### src/rtl/uparc_fetch.sv
// ----------------------------------------------------------------------------
// uparc_fetch
//
// Instruction fetch stage, sitting directly upstream of decode.  It owns the
// fetch PC, issues single-word reads on the instruction bus with at most one
// transaction outstanding, and keeps one fetched word in an output buffer.
// Decode sees that word together with its PC.  Jumps from execute and
// exception vectors from the CU redirect the fetch PC and flush the buffer.
//
// Configuration macro:
//   UPARC_FETCH_ALIGN_CHECK_EN
//     defined   : a misaligned redirect target issues no bus read. Instead a
//                 NOP is presented with o_fetch_err=1 and o_pc=target, and the
//                 fetch PC holds until the next redirect.
//     undefined : the low two bits of a redirect target are cleared and the
//                 word is fetched normally.
//
// Ports:
//   clk, rst          clock, synchronous active-high reset
//   i_exec_stall      execute stage stalled
//   i_mem_stall       memory stage stalled
//   i_jump_valid      taken jump/branch from execute (one-cycle pulse)
//   i_jump_addr       jump target
//   i_except_start    exception redirect from the CU (one-cycle pulse)
//   i_except_addr     exception vector
//   o_bus_req         instruction bus read request
//   o_bus_addr        word-aligned read address
//   i_bus_ack         request accepted, data valid this cycle
//   i_bus_data        instruction word
//   i_bus_err         bus error, qualified by i_bus_ack
//   o_instr           buffered instruction for decode
//   o_pc              PC of o_instr
//   o_fetch_stall     no valid instruction available
//   o_fetch_err       o_instr came from an erroring fetch
// ----------------------------------------------------------------------------
module uparc_fetch #(
    parameter logic [31:0] RESET_ADDR = 32'h0000_0100
) (
    input  logic        clk,
    input  logic        rst,
    input  logic        i_exec_stall,
    input  logic        i_mem_stall,
    input  logic        i_jump_valid,
    input  logic [31:0] i_jump_addr,
    input  logic        i_except_start,
    input  logic [31:0] i_except_addr,
    output logic        o_bus_req,
    output logic [31:0] o_bus_addr,
    input  logic        i_bus_ack,
    input  logic [31:0] i_bus_data,
    input  logic        i_bus_err,
    output logic [31:0] o_instr,
    output logic [31:0] o_pc,
    output logic        o_fetch_stall,
    output logic        o_fetch_err
);

    logic        r_rst_q;
    logic [31:0] r_fetch_pc;
    logic        r_valid;
    logic [31:0] r_instr;
    logic [31:0] r_pc;
    logic        r_err;
    logic        r_discard;

    logic        w_consume;
    logic        w_redirect;
    logic        w_req;
    logic        w_ack;
    logic [31:0] w_target;

    // Decode latches the buffered word on the same edge it is consumed.
    assign w_consume  = r_valid && !i_exec_stall && !i_mem_stall;
    assign w_redirect = i_except_start || i_jump_valid;

`ifdef UPARC_FETCH_ALIGN_CHECK_EN
    logic r_align_pend;
    logic r_align_hold;
    logic w_target_misaligned;

    // Exception wins over a jump in the same cycle.
    assign w_target            = i_except_start ? i_except_addr : i_jump_addr;
    assign w_target_misaligned = (w_target[1:0] != 2'b00);

    // A misaligned target blocks new requests, but a read already presented
    // before the redirect is kept asserted until the fabric acks it.
    assign w_req = !r_rst_q &&
                   (r_discard ||
                    ((!r_valid || w_consume) && !r_align_pend && !r_align_hold));
`else
    // Exception wins over a jump; the target is forced onto a word boundary.
    assign w_target = (i_except_start ? i_except_addr : i_jump_addr) & 32'hFFFF_FFFC;

    // The buffer is empty (or being emptied) whenever a read is requested, so
    // valid stays low while a request waits and the address cannot move.
    assign w_req = !r_rst_q && (!r_valid || w_consume);
`endif

    assign w_ack = i_bus_ack && w_req;

    assign o_bus_req     = w_req;
    assign o_bus_addr    = {r_fetch_pc[31:2], 2'b00};
    assign o_instr       = r_instr;
    assign o_pc          = r_pc;
    assign o_fetch_stall = !r_valid;
    assign o_fetch_err   = r_err;

    // Fetch PC, output buffer and discard tracking.  A redirect flushes the
    // buffer; if a read is still waiting for its ack, that ack's data belongs
    // to the old path and is thrown away when it arrives.
    always_ff @(posedge clk) begin
        r_rst_q <= rst;
        if (rst) begin
            r_fetch_pc <= RESET_ADDR;
            r_valid    <= 1'b0;
            r_instr    <= 32'h0;
            r_pc       <= 32'h0;
            r_err      <= 1'b0;
            r_discard  <= 1'b0;
`ifdef UPARC_FETCH_ALIGN_CHECK_EN
            r_align_pend <= 1'b0;
            r_align_hold <= 1'b0;
`endif
        end else if (w_redirect) begin
            // An ack in the redirect cycle is simply dropped; an unacked
            // request leaves one stale ack still to come.
            r_fetch_pc <= w_target;
            r_valid    <= 1'b0;
            r_err      <= 1'b0;
            r_discard  <= w_req && !i_bus_ack;
`ifdef UPARC_FETCH_ALIGN_CHECK_EN
            r_align_pend <= w_target_misaligned;
            r_align_hold <= 1'b0;
`endif
        end else begin
            if (w_ack && r_discard) begin
                r_discard <= 1'b0;
            end else if (w_ack) begin
                // An errored word goes to decode as a NOP, flagged for the CU.
                r_instr    <= i_bus_err ? 32'h0 : i_bus_data;
                r_pc       <= r_fetch_pc;
                r_err      <= i_bus_err;
                r_valid    <= 1'b1;
                r_fetch_pc <= r_fetch_pc + 32'd4;
            end else if (w_consume) begin
                r_valid <= 1'b0;
            end
`ifdef UPARC_FETCH_ALIGN_CHECK_EN
            // One cycle after a misaligned redirect, present the faulting PC
            // as an errored NOP and stop fetching until the next redirect.
            if (r_align_pend) begin
                r_valid      <= 1'b1;
                r_instr      <= 32'h0;
                r_pc         <= r_fetch_pc;
                r_err        <= 1'b1;
                r_align_pend <= 1'b0;
                r_align_hold <= 1'b1;
            end
`endif
        end
    end

endmodule
### config.mk
export PLATFORM = ihp-sg13g2
export DESIGN_NAME = uparc_fetch
export DESIGN_NICKNAME = d
export VERILOG_FILES = /design/src/rtl/uparc_fetch.sv
export SDC_FILE = /design/constraint.sdc
export NUM_CORES = 1
export LEC_CHECK = 0
export ABC_AREA = 1
export BUFFER_PORTS_ARGS = -buffer_cell sg13g2_buf_1
export CORE_MARGIN = 22
export CORE_UTILIZATION = 46
export CTS_CLUSTER_DIAMETER = 50
export DETAILED_ROUTE_END_ITERATION = 8
export HOLD_SLACK_MARGIN = 0.15
export PLACE_DENSITY_LB_ADDON = 0.15
export SYNTH_ARGS = -nofsm -noshare
export SYNTH_HDL_FRONTEND = slang
export SYNTH_SLANG_ARGS = --single-unit
export TNS_END_PERCENT = 1
### constraint.sdc
create_clock -name clk -period 1.95 [get_ports clk]
set_input_delay 0.0975 -clock clk [delete_from_list [all_inputs] [get_ports clk]]
set_output_delay 0.0975 -clock clk [all_outputs]
set_load 0.01 [all_outputs]
# ---- Word-level counts from Yosys, hierarchy flattened
# Cells that the tools add are included.
dict set report word_totals {
  regBits 100
  romBits 0
  input_bits 104
  latchBits 0
  ram_bits 0
  memories 0
  output_inout_bits 99
}
dict set report op_classes {
  n_bitwise 2
  div 0
  n_eq_ne 1
  n_shift 0
  reduce_logical 21
  n_mul 0
  n_lt_le_gt_ge 0
  mux 9
  n_addsub 1
}
# cell count
set op_table {}
lappend op_table {{2-to-1 mux 32 bit} 5}
lappend op_table {{adder 32 x 3 -> 32 bit, second input constant} 1}
lappend op_table {{logical AND 1 bit} 6}
lappend op_table {{AND reduction 2 bit} 3}
lappend op_table {{nonzero test 2 bit} 3}
lappend op_table {{zero test 1 bit} 5}
lappend op_table {{2-to-1 mux 1 bit} 4}
lappend op_table {{AND reduction 3 bit} 1}
lappend op_table {{logical OR 1 bit} 2}
lappend op_table {{inequality test 2 bit, second input constant} 1}
lappend op_table {{inverter 1 bit} 2}
lappend op_table {{OR reduction 2 bit} 1}

# ---- Longest topological paths before layout
# Gate-level depths: netlist of run 1.
dict set report logic_depth {
  ltp_word 9
  depth_mapped 15
  depth_no_buf 15
}

# ---- Worst setup path before layout of run 1
# OpenSTA, ideal clock, no wires.
dict set report synth_path {
  path_kind {reg2reg}
  from {register r_fetch_pc[2]}
  to {register r_fetch_pc[29]}
  setup_time_ps 125
  synth_period_minus_slack_ps 2190
  arrival_ps 2066
  path_stages_with_launch 15
  path_slack_ps -240
  cell_sequence {dfrbpq_1 -> nand2_2 -> nor3_2 -> nand4_1 -> nor3_2 -> nand4_1 -> nor3_2 -> nand4_1 -> nor3_2 -> nand4_1 -> nor3_2 -> nand4_1 -> nand2_1 -> nand2_2 -> a21oi_2}
}
dict set report synth_between {
  elab_chain_cells 4
}
# item line_no
set synth_lines {}
lappend synth_lines {{start, declared} 59} ;# logic [31:0] r_fetch_pc;
lappend synth_lines {{start signal, assigned} 127} ;# r_fetch_pc <= w_target;
lappend synth_lines {{start signal, assigned} 144} ;# r_fetch_pc <= r_fetch_pc + 32'd4;
lappend synth_lines {{adder 32 x 3 -> 32 bit} 144}
lappend synth_lines {{2-to-1 mux 32 bit} 138} ;# end else if (w_ack) begin
lappend synth_lines {{2-to-1 mux 32 bit} 136} ;# if (w_ack && r_discard) begin
lappend synth_lines {{2-to-1 mux 32 bit} 124} ;# end else if (w_redirect) begin
# Every way passes these cells. The select of a mux whose other input is x is not followed.
# A chain may end at the register's enable or synchronous reset.

# ---- Final worst setup path of run 1
dict set report layout_path {
  from {register r_fetch_pc[3]}
  to {register r_fetch_pc[27]}
}
# The elaborated chain is that of the path after synthesis.

==> results of run 1 <==
-- worst max path at each step --
| stage | start | endpoint | cells past startpoint |
|---|---|---|---|
| floorplan | r_fetch_pc[2]$_SDFFE_PP0P_ | r_fetch_pc[29]$_SDFFE_PP0P_ | 14 |
| global placement | r_fetch_pc[3]$_SDFFE_PP0P_ | r_fetch_pc[29]$_SDFFE_PP0P_ | 15 |
| detailed placement | r_fetch_pc[3]$_SDFFE_PP0P_ | r_fetch_pc[29]$_SDFFE_PP0P_ | 15 |
| CTS | r_fetch_pc[3]$_SDFFE_PP0P_ | r_fetch_pc[29]$_SDFFE_PP0P_ | 15 |
| global route | r_fetch_pc[3]$_SDFFE_PP0P_ | r_fetch_pc[27]$_SDFFE_PP0P_ | 16 |
| finish | r_fetch_pc[3]$_SDFFE_PP0P_ | r_fetch_pc[27]$_SDFFE_PP0P_ | 16 |
-- cell families (layout without fill, tap and decap cells) --
kind of cell    count (synthesis)  in the layout
compound gates                186            186
simple gates                  176            176
buf+inv                       104            432
flops                          96             96
mux                            11             11
other cells                     2            100
xor+xnor                        2              2
-- power breakdown --
part | internal (mW) | switching, mW
Sequential | 2.76 | 0.0387
Clock | 1.23 | 0.589
Combinational | 0.235 | 0.270
-- cell usage in the layout (no fill, tap or decap), types with 3 or more instances in the layout --
cell type      synthesis  layout
buf_1                 39     274
tiehi                  1      96
a21oi_1               94      94
dfrbpq_1              96      93
dlygate4sd3_1          0      78
nand2_1               77      77
o21ai_1               59      59
inv_1                 57      56
nand3_1               54      54
nor2_1                21      19
a221oi_1              17      17
buf_16                 0      16
a22oi_1               13      13
mux2_1                10      10
nand4_1                7       7
nor3_1                 7       7
nor3_2                 6       6
tielo                  1       4
buf_2                  1       3
dfrbpq_2               0       3
-- final cells by class --
class	count	share of cell area
Inverter	58	0.0239
Timing Repair Buffer	357	0.249
Sequential cell	96	0.352
Clock buffer	17	0.0561
Tie cell	100	0.0543
Multi-Input combinational cell	375	0.264
-- layer usage --
metal   wire length, um  share of wire  vias up
Metal1                -              -     2822
Metal2            13300           0.52     2516
Metal3            11400           0.44      169
Metal4             1030          0.040        0
Metal5                0              0        -
-- per-stage QoR --
stage	utilization	hold slack [ps]	TNS, ps	cells
finish	0.705	161	-932	1003
global route	0.705	167	-2480	1003
CTS	0.704	150	-859	1002
detailed placement	0.597	280	-908	907
global placement	0.597	277	-249	907
floorplan	-	130	-1290	675
-- sequential cells by signal, indices dropped and copies added, names as in the netlist --
register,cells
o_instr,32
o_pc,30
r_fetch_pc,30
o_fetch_err,1
r_discard,1
r_rst_q,1
r_valid,1
-- repair_timing --
item	CTS	global route
endpoints found under the hold margin	56	0
gates resized for setup	0	7
setup buffers	0	1
hold buffers	78	0
setup endpoints to repair	7	15
pin swaps	1	1
-- worst register-to-register path: cells and delay by family (launching register included) --
| family | cells | stage delay, ps |
|---|---|---|
| buffers and inverters | 2 | 230 |
| AO/OA/AOI/OAI | 1 | 70 |
| flip-flops | 1 | 190 |
| AND/OR/NAND/NOR | 13 | 1510 |
==> impl_results.md, run 1 <==
- Yosys warning count: 1
- GR Util Metal3: 0.159
- Number of port buffers: 194
- Clk slew on worst S/H paths: about 30 ps
- Slew margin rel.: 0.911
- Iteration-0 DRC count of the detailed router: 246
- Clock Sinks: 96
- Drt wl/cell: 25.7 um
- Row count: 36
- Worst Hold Launch: i_except_addr[3]
- Measured slew at the worst slew-check pin: 224 ps
- Core area: 18900 um2
- Type of origin of the critical path: flip-flop
- Root Driver: buf_8
- Max Freq: 471 MHz
- Fin nets: 1109
- First-pass GRT wire length: 39300 um
- Arrival time at the worst endpoint: 2290 ps
- Sequential cell area: 4710 um2
- Final WL: 25700 um
- CTS tree: built
- Total power: 5.12 mW
- Post-synth design cell area: ~9000 um2
- Slowest stage delay, CP: 190 ps
- Reg2reg start: r_fetch_pc[3]$_SDFFE_PP0P_
- Initial core utilization: 0.473
- Ant. Diodes: 0
- Count leader, synth: dfrbpq_1
- Post-DRT Antenna Nets: 0
- Total CTS buffers: 17
- Crit path cell chain: nand2_2 -> nor3_2 -> nand4_1 -> buf_2 -> nor3_2 -> nand4_1 -> nor3_2 -> nand4_1 -> nor3_2 -> nand3_1 -> nor3_2 -> nand3_1 -> buf_1 -> nand2_1 -> nand3_1 -> a21oi_1
- Largest net degree at the start of global routing: 17
- R2R Setup Slk: -170 ps
- Final WS setup: -172 ps
- Gate Count Post-Synth: 577
- Die Area: 33700 um2
- Max Clock Skew: 4.52 ps
- Status: complete, but fails checks
- CP Data Required Time: 2120 ps
- R2r worst-path depth: 16
- Drt drc: 0
- Maximum fanout along the worst path: 4
- 1st-pass router iterations: 4
- CP Class: flip-flop to flip-flop
- Post-synthesis simple-gate area fraction: 0.165
- Sequential element share of the synthesized area: 0.525
- Area growth syn-to-layout: 49.0%
- RSZ-0062 raised after global routing: yes
- Largest area contributor in the netlist: dfrbpq_1
- CTS Buffer Depth: 2
- Top_reg_cell synth: dfrbpq_1
- I/O pin count: about 200
- Count of cell types in the netlist: 27
- Area after DPL: 11300 um2
- Worst hold stages: 5
- Multi-input gate area: 3530 um2
- FF-to-FF End: r_fetch_pc[27]$_SDFFE_PP0P_
- Final setup viols: 7
- CP max stage cell: dfrbpq_2
- Metal4 usage: 0.00616
- Synth top area cells: dfrbpq_1 (52%), a21oi_1 (9.5%), nand2_1 (6.2%), o21ai_1 (6.0%), nand3_1 (5.5%)
- PD cells: between 300 and 400 nW/um2
- Overall routing resource usage: 0.103
- Max-fanout violation count: 1
- Max-slew violations: 0
- TAP cells: 0
- Xor and xnor area share after synthesis: 0.00324
- Yosys top cell area share: 0.525
- Final global-route overflow total: 0
- Fillers: 885
- Die Y: roughly 180 um
- Minimum clock period: between 2000 and 2500 ps
- Compound-cell area share of the yosys netlist: 0.203
- Period Utilization, post-route: 1.09
- Final instance area: roughly 13000 um2
- Vias in the first global route: ~5600
- Worst hold path class: primary input to flip-flop
- Hold endpoint: r_fetch_pc[3]$_SDFFE_PP0P_
- DP HPWL: 20000 um
- GR Util Metal2: 0.258
- Place WS: -175 ps
- Post-synthesis mux area share: 0.0225
- Vias per cell: 5.49
- Violations in the final reports: max-fanout violations, negative setup slack
- Gr busiest metal: Metal2
- Delay-heaviest family, CP: simple AND/OR/NAND/NOR gates
- Initial antenna violation count: 0
- H-Tree Depth: 4
- Via Count: 5507
- Syn avg cell area: 15.5 um2
- Final Hold Vio Count: 0
- Leak: 439 nW
- Synth Register Bits: 96
- Main combinational cell family by area after synthesis: compound AO/OA/AOI/OAI gates
- Proportion of layout cells with a drive suffix above 1: 0.0389
- Worst vdd ir: 0.00929 V
- Buf/Inv on CP: 2
- Die W: 184 um
- Skew-Pair Late Insertion Delay: 290 ps
- Synth cell count leaders: dfrbpq_1 (96), a21oi_1 (94), nand2_1 (77)
- Setup crit end kind: flip-flop
- Max-cap violations: 0
- Final GP Congestion: 0.577
- CP most frequent cell: nor3_2
Power figures use the tool's default switching activity.
==> inputs of run 2 (changes only) <==
- SKIP_LAST_GASP: unset -> 1
==> run 2 against run 1 <==
Effect of this change:
- the run still ends with max-fanout violations, negative setup slack unresolved
- combinational power about the same
- via count decreased by 0.16%
- worst setup slack got worse by 20 ps
- sequential share of layout area barely moved
- critical endpoint unchanged
==> impl_results.md, run 2 (same netlist as run 1, synthesis figures left out) <==
- Via Count: 5498
- Max Clock Skew: just over 4 ps
- Reg2reg start: r_fetch_pc[3]$_SDFFE_PP0P_
- CP most frequent cell: nor3_2
- Max Freq: 467 MHz
- Slew margin rel.: 0.872
- Die W: about 180 um
- Vias in the first global route: 5622
- Hold endpoint: r_fetch_pc[3]$_SDFFE_PP0P_
- P_sw: 894 uW
- Final WS setup: -192 ps
- Number of port buffers: 194
- CP Data Required Time: 2120 ps
- CP max stage cell: dfrbpq_1
- Final GP Congestion: ~0.58
- Max-cap violations: 0
- Worst Hold Launch: i_except_addr[3]
- Period Utilization, post-route: 1.10
- Flop pwr share: 0.547
- Setup crit end kind: flip-flop
- Initial antenna violation count: 0
- Measured slew at the worst slew-check pin: 322 ps
- First-pass GRT wire length: 39300 um
- Maximum fanout along the worst path: 4
- PD cells: 383 nW/um2
- Clk slew on worst S/H paths: 30 ps
- Drt wl/cell: 25.6 um
- FF-to-FF End: r_fetch_pc[27]$_SDFFE_PP0P_
- Area growth syn-to-layout: 48.9%
- TAP cells: 0
- Largest net degree at the start of global routing: 17
- Root Driver: buf_8
- Overall routing resource usage: 0.103
- Final instance area: between 10000 and 15000 um2
- Vias per cell: 5.48
- Die Area: 33700 um2
- Leak: 439 nW
- Max-slew violations: 0
- Violations in the final reports: max-fanout violations, negative setup slack
- Cell Int Power: 4.22 mW
- Arrival time at the worst endpoint: 2310 ps
- R2r worst-path depth: 16
- Max-fanout violation count: 1
- CTS tree: built
- Die Y: approximately 180 um
- Switching Fraction: 0.175
- Final setup viols: 9
- Ant. Diodes: 0
- Status: complete, but fails checks
- H-Tree Depth: 4
- Total CTS buffers: 17
- Fin nets: 1110
- CP Class: flip-flop to flip-flop
- Final Hold Vio Count: 0
- Iteration-0 DRC count of the detailed router: 268
- DP HPWL: 20000 um
- Post-DRT Antenna Nets: 0
- Core area: around 19000 um2
- R2R Setup Slk: -190 ps
- Row count: 36
- Skew-Pair Late Insertion Delay: 290 ps
- Total power: just over 5 mW
- Comb power frac: 0.099
- Worst hold stages: 5
- Type of origin of the critical path: flip-flop
- Crit path cell chain: nand2_2 -> nor3_2 -> nand4_1 -> buf_2 -> nor3_2 -> nand4_1 -> nor3_2 -> nand4_1 -> nor3_2 -> nand3_1 -> nor3_2 -> nand3_1 -> buf_1 -> nand2_1 -> nand3_1 -> a21oi_1
- Resize count post-CTS: 0
- Largest register FFs: 32
- Drt drc: 0
- 1st-pass router iterations: 4
- CTS Buffer Depth: 2
- Initial core utilization: 0.473
- Min Hold Slack: 159 ps
- Worst vdd ir: 0.00926 V
- Slowest stage delay, CP: approximately 190 ps
- Final global-route overflow total: 0
- Most frequent cells in the layout: buf_1 (276), dfrbpq_1 (96), tiehi (96)
- Clock Sinks: 96
- Proportion of layout cells with a drive suffix above 1: 0.0319
- Clock power share: 0.354
- Place WS: -175 ps
- Minimum clock period: 2140 ps
- Worst hold path class: primary input to flip-flop
- RSZ-0062 raised after global routing: yes
- Most common cell after layout, fill and taps aside: buf_1
- Area after DPL: 11300 um2
- Final WL: roughly 26000 um
- I/O pin count: 203
-- run 2: layer usage --
layer   global-route usage  routed length (um)  vias to the layer above
Metal2               0.258               13200                     2499
Metal1                   -                   -                     2823
Metal3               0.159               11400                      176
Metal4             0.00616                1120                        0
Metal5                   0                   0                        -
-- run 2: area by class of cell --
cell class / count / area [um2]
fill: 886 / 5590
sequential: 96 / 4700
multi-input combinational: 375 / 3530
timing repair buffer: 358 / 3330
clock buffer: 17 / 749
tie: 100 / 726
inverter: 58 / 318
-- run 2: critical path, delay by kind of cell (launching register included) --
family,cells,cell delay [ps]
DFF,1,190
AOI/OAI and AO/OA,1,70
and+or+nand+nor,13,1530
buffers and inverters,2,220
-- run 2: timing repair --
action	in CTS	in global routing
setup buffers	0	2
hold buffers	78	0
endpoints found under the setup margin	7	15
endpoints found under the hold margin	56	0
pin swaps	0	2
-- run 2: power by group through the flow --
stage                     registers (mW)  logic (mW)  clock network, mW
final                               2.80       0.505               1.81
after global placement              2.82       0.382                  0
after floorplan                     2.83       0.202                  0
after detailed placement            2.82       0.390                  0
after global routing                2.81       0.559               1.91
after CTS                           2.80       0.498               1.84
-- run 2: how the worst max path moves through the flow --
stage | from | endpoint | slack (ps) | cells past startpoint
detailed placement | r_fetch_pc[3]$_SDFFE_PP0P_ | r_fetch_pc[29]$_SDFFE_PP0P_ | -180 | 15
global route | r_fetch_pc[5]$_SDFFE_PP0P_ | r_fetch_pc[27]$_SDFFE_PP0P_ | -380 | 16
global placement | r_fetch_pc[3]$_SDFFE_PP0P_ | r_fetch_pc[29]$_SDFFE_PP0P_ | -90 | 15
CTS | r_fetch_pc[3]$_SDFFE_PP0P_ | r_fetch_pc[29]$_SDFFE_PP0P_ | -170 | 15
finish | r_fetch_pc[3]$_SDFFE_PP0P_ | r_fetch_pc[27]$_SDFFE_PP0P_ | -190 | 16
floorplan | r_fetch_pc[2]$_SDFFE_PP0P_ | r_fetch_pc[29]$_SDFFE_PP0P_ | -240 | 14
-- run 2: stage by stage --
stage | setup TNS (ps) | cells | utilization
finish | -1060 | 1004 | 0.705
global route | -3130 | 1004 | 0.705
CTS | -860 | 1002 | 0.704
detailed placement | -908 | 907 | 0.597
global placement | -249 | 907 | 0.597
floorplan | -1290 | 675 | -
==> inputs of run 3 (changes only) <==
- CORE_UTILIZATION: 46 -> 28
- PLACE_DENSITY: unset -> 0.54
- PLACE_DENSITY_LB_ADDON: 0.15 -> unset
- clock period: 1.95 -> 2.08 ns (I/O delays scaled with it)
==> run 3 against run 2 <==
Effect of this change:
- the run still ends with max-fanout violations, negative setup slack unresolved
- worst hold slack worse by 1.4 ps
- final area increased by 0.96%
- combinational power is 6.1% lower
- wire length grew 0.19%
- sequential power decreased by 6%
- clock-buffer cell count did not move
- critical path type unchanged
- critical endpoint is now r_fetch_pc[29]$_SDFFE_PP0P_
- largest cell class unchanged
- largest power group unchanged
==> impl_results.md, run 3 (same netlist as run 1, synthesis figures left out) <==
- Status: complete, but fails checks
- Violations in the final reports: max-fanout violations, negative setup slack
- Overall routing resource usage: 0.0693
- Final GP Congestion: 0.555
- Ant. Diodes: 0
- Type of origin of the critical path: flip-flop
- Most frequent cells in the layout: buf_1 (276), dfrbpq_1 (96), tiehi (96)
- Fillers: between 1500 and 2000
- H-Tree Depth: 4
- Area growth syn-to-layout: 50.4%
- Fin nets: 1120
- Initial antenna violation count: 0
- First-pass GRT wire length: ~38000 um
- Die W: around 220 um
- TAP cells: 0
- CTS Buffer Depth: 2
- Total CTS buffers: 17
- Multi-input gate area: 3530 um2
- Final WS setup: -47.0 ps
- Die Area: roughly 50000 um2
- Total power: between 4 and 5 mW
- Reg2reg start: r_fetch_pc[3]$_SDFFE_PP0P_
- Most common cell after layout, fill and taps aside: buf_1
- Worst hold path class: primary input to flip-flop
- Measured slew at the worst slew-check pin: about 260 ps
- Initial core utilization: 0.283
- I/O pin count: 203
- Iteration-0 DRC count of the detailed router: 285
- Area after DPL: 11300 um2
- Place WS: -71.7 ps
- Min Hold Slack: 158 ps
- DP HPWL: 20700 um
- Die Y: roughly 220 um
- Final instance area: 13500 um2
- Clk slew on worst S/H paths: 30 ps
- Max-cap violations: 0
- Clock Sinks: 96
- Maximum fanout along the worst path: 3
- PD cells: 356 nW/um2
- Largest net degree at the start of global routing: 17
- Via Count: 5140
- Max-slew violations: 0
- Core area: between 30000 and 40000 um2
- Max Freq: 470 MHz
- Worst vdd ir: 0.00408 V
- Crit path from: r_fetch_pc[3]$_SDFFE_PP0P_
- Proportion of layout cells with a drive suffix above 1: 0.0355
- Vias in the first global route: ~5400
- Post-DRT Antenna Nets: 0
- Final global-route overflow total: 0
- CTS tree: built
- Drt drc: 0
- Final Hold Vio Count: 0
- Skew-Pair Late Insertion Delay: 300 ps
- Max Clock Skew: 2.37 ps
- Final setup viols: 5
- Drt wl/cell: 25.4 um
- RSZ-0062 raised after global routing: yes
- Resize count post-CTS: 0
- Worst Hold Launch: i_jump_addr[25]
- Setup crit end kind: flip-flop
- Period Utilization, post-route: 1.02
- Final WL: 25800 um
- Leak: 1210 nW
- Sequential cell area: 4700 um2
- Largest register FFs: 32
- Row count: 47
- Root Driver: buf_8
- Max-fanout violation count: 1
- Vias per cell: 5.07
- Number of port buffers: 194
- 1st-pass router iterations: 4
- Slew margin rel.: 0.897
- CP Class: flip-flop to flip-flop
- Arrival time at the worst endpoint: 2300 ps
- Minimum clock period: 2130 ps
- CP Data Required Time: 2250 ps
- Final Core Density: 0.425
[run 3: cell types whose count changed in the layout (fill, tap and decap cells not counted), sizes merged]
cell and change:
buf +4, dlygate4sd3 +6
[run 3: final timing paths]
| path | endpoint | cells past startpoint | slack, ps |
|---|---|---|---|
| worst max-delay path | r_fetch_pc[29]$_SDFFE_PP0P_ | 16 | -50 |
| worst min-delay path | r_fetch_pc[25]$_SDFFE_PP0P_ | 5 | 160 |
| worst max register to register | r_fetch_pc[29]$_SDFFE_PP0P_ | 16 | -50 |
| worst min register to register | r_valid$_SDFFE_PP0P_ | 1 | 300 |
[run 3: report_power, final]
group / internal [mW] / switching [mW] / total, mW
Clock: 1.15 / 0.555 / 1.71
Combinational: 0.225 / 0.249 / 0.474
Sequential: 2.59 / 0.0370 / 2.63
[run 3: critical path, cell delays in order, from the launching register on]
cell and delay, ps:
dfrbpq_1 190, nand2_2 60, nor3_2 80, nand4_1 160, nor3_2 130, nand4_1 110, buf_2 110, nor3_2 100
nand4_1 180, nor3_2 140, nand4_1 170, nor3_2 140, buf_2 130, nand4_1 120, nand2_1 70, nand2_2 60
a21oi_2 50
[run 3: layout make-up]
type,count,area share
Clock buffer,17,0.0556
Inverter,58,0.0236
Multi-Input combinational cell,375,0.261
Sequential cell,96,0.349
Tie cell,100,0.0538
Timing Repair Buffer,368,0.257
[run 3: repair_timing]
item	4_1_cts	5_1_grt
setup endpoints to repair	7	13
setup buffers	1	2
pin swaps	1	1
endpoints found under the hold margin	57	0
hold buffers	84	0
[run 3: per-stage QoR]
stage / instances / setup TNS [ps]
after floorplan: 675 / -375
after global placement: 910 / 0
after detailed placement: 910 / -158
after CTS: 1012 / -268
after global routing: 1014 / -1920
final: 1014 / -98.5
[run 3: routing by layer]
layer   wire length, um  vias up  global-route usage
Metal1                -     2848                   -
Metal2            13000     2237               0.160
Metal3            12400       55               0.121
Metal4              322        0                   0
Metal5                0        -                   0
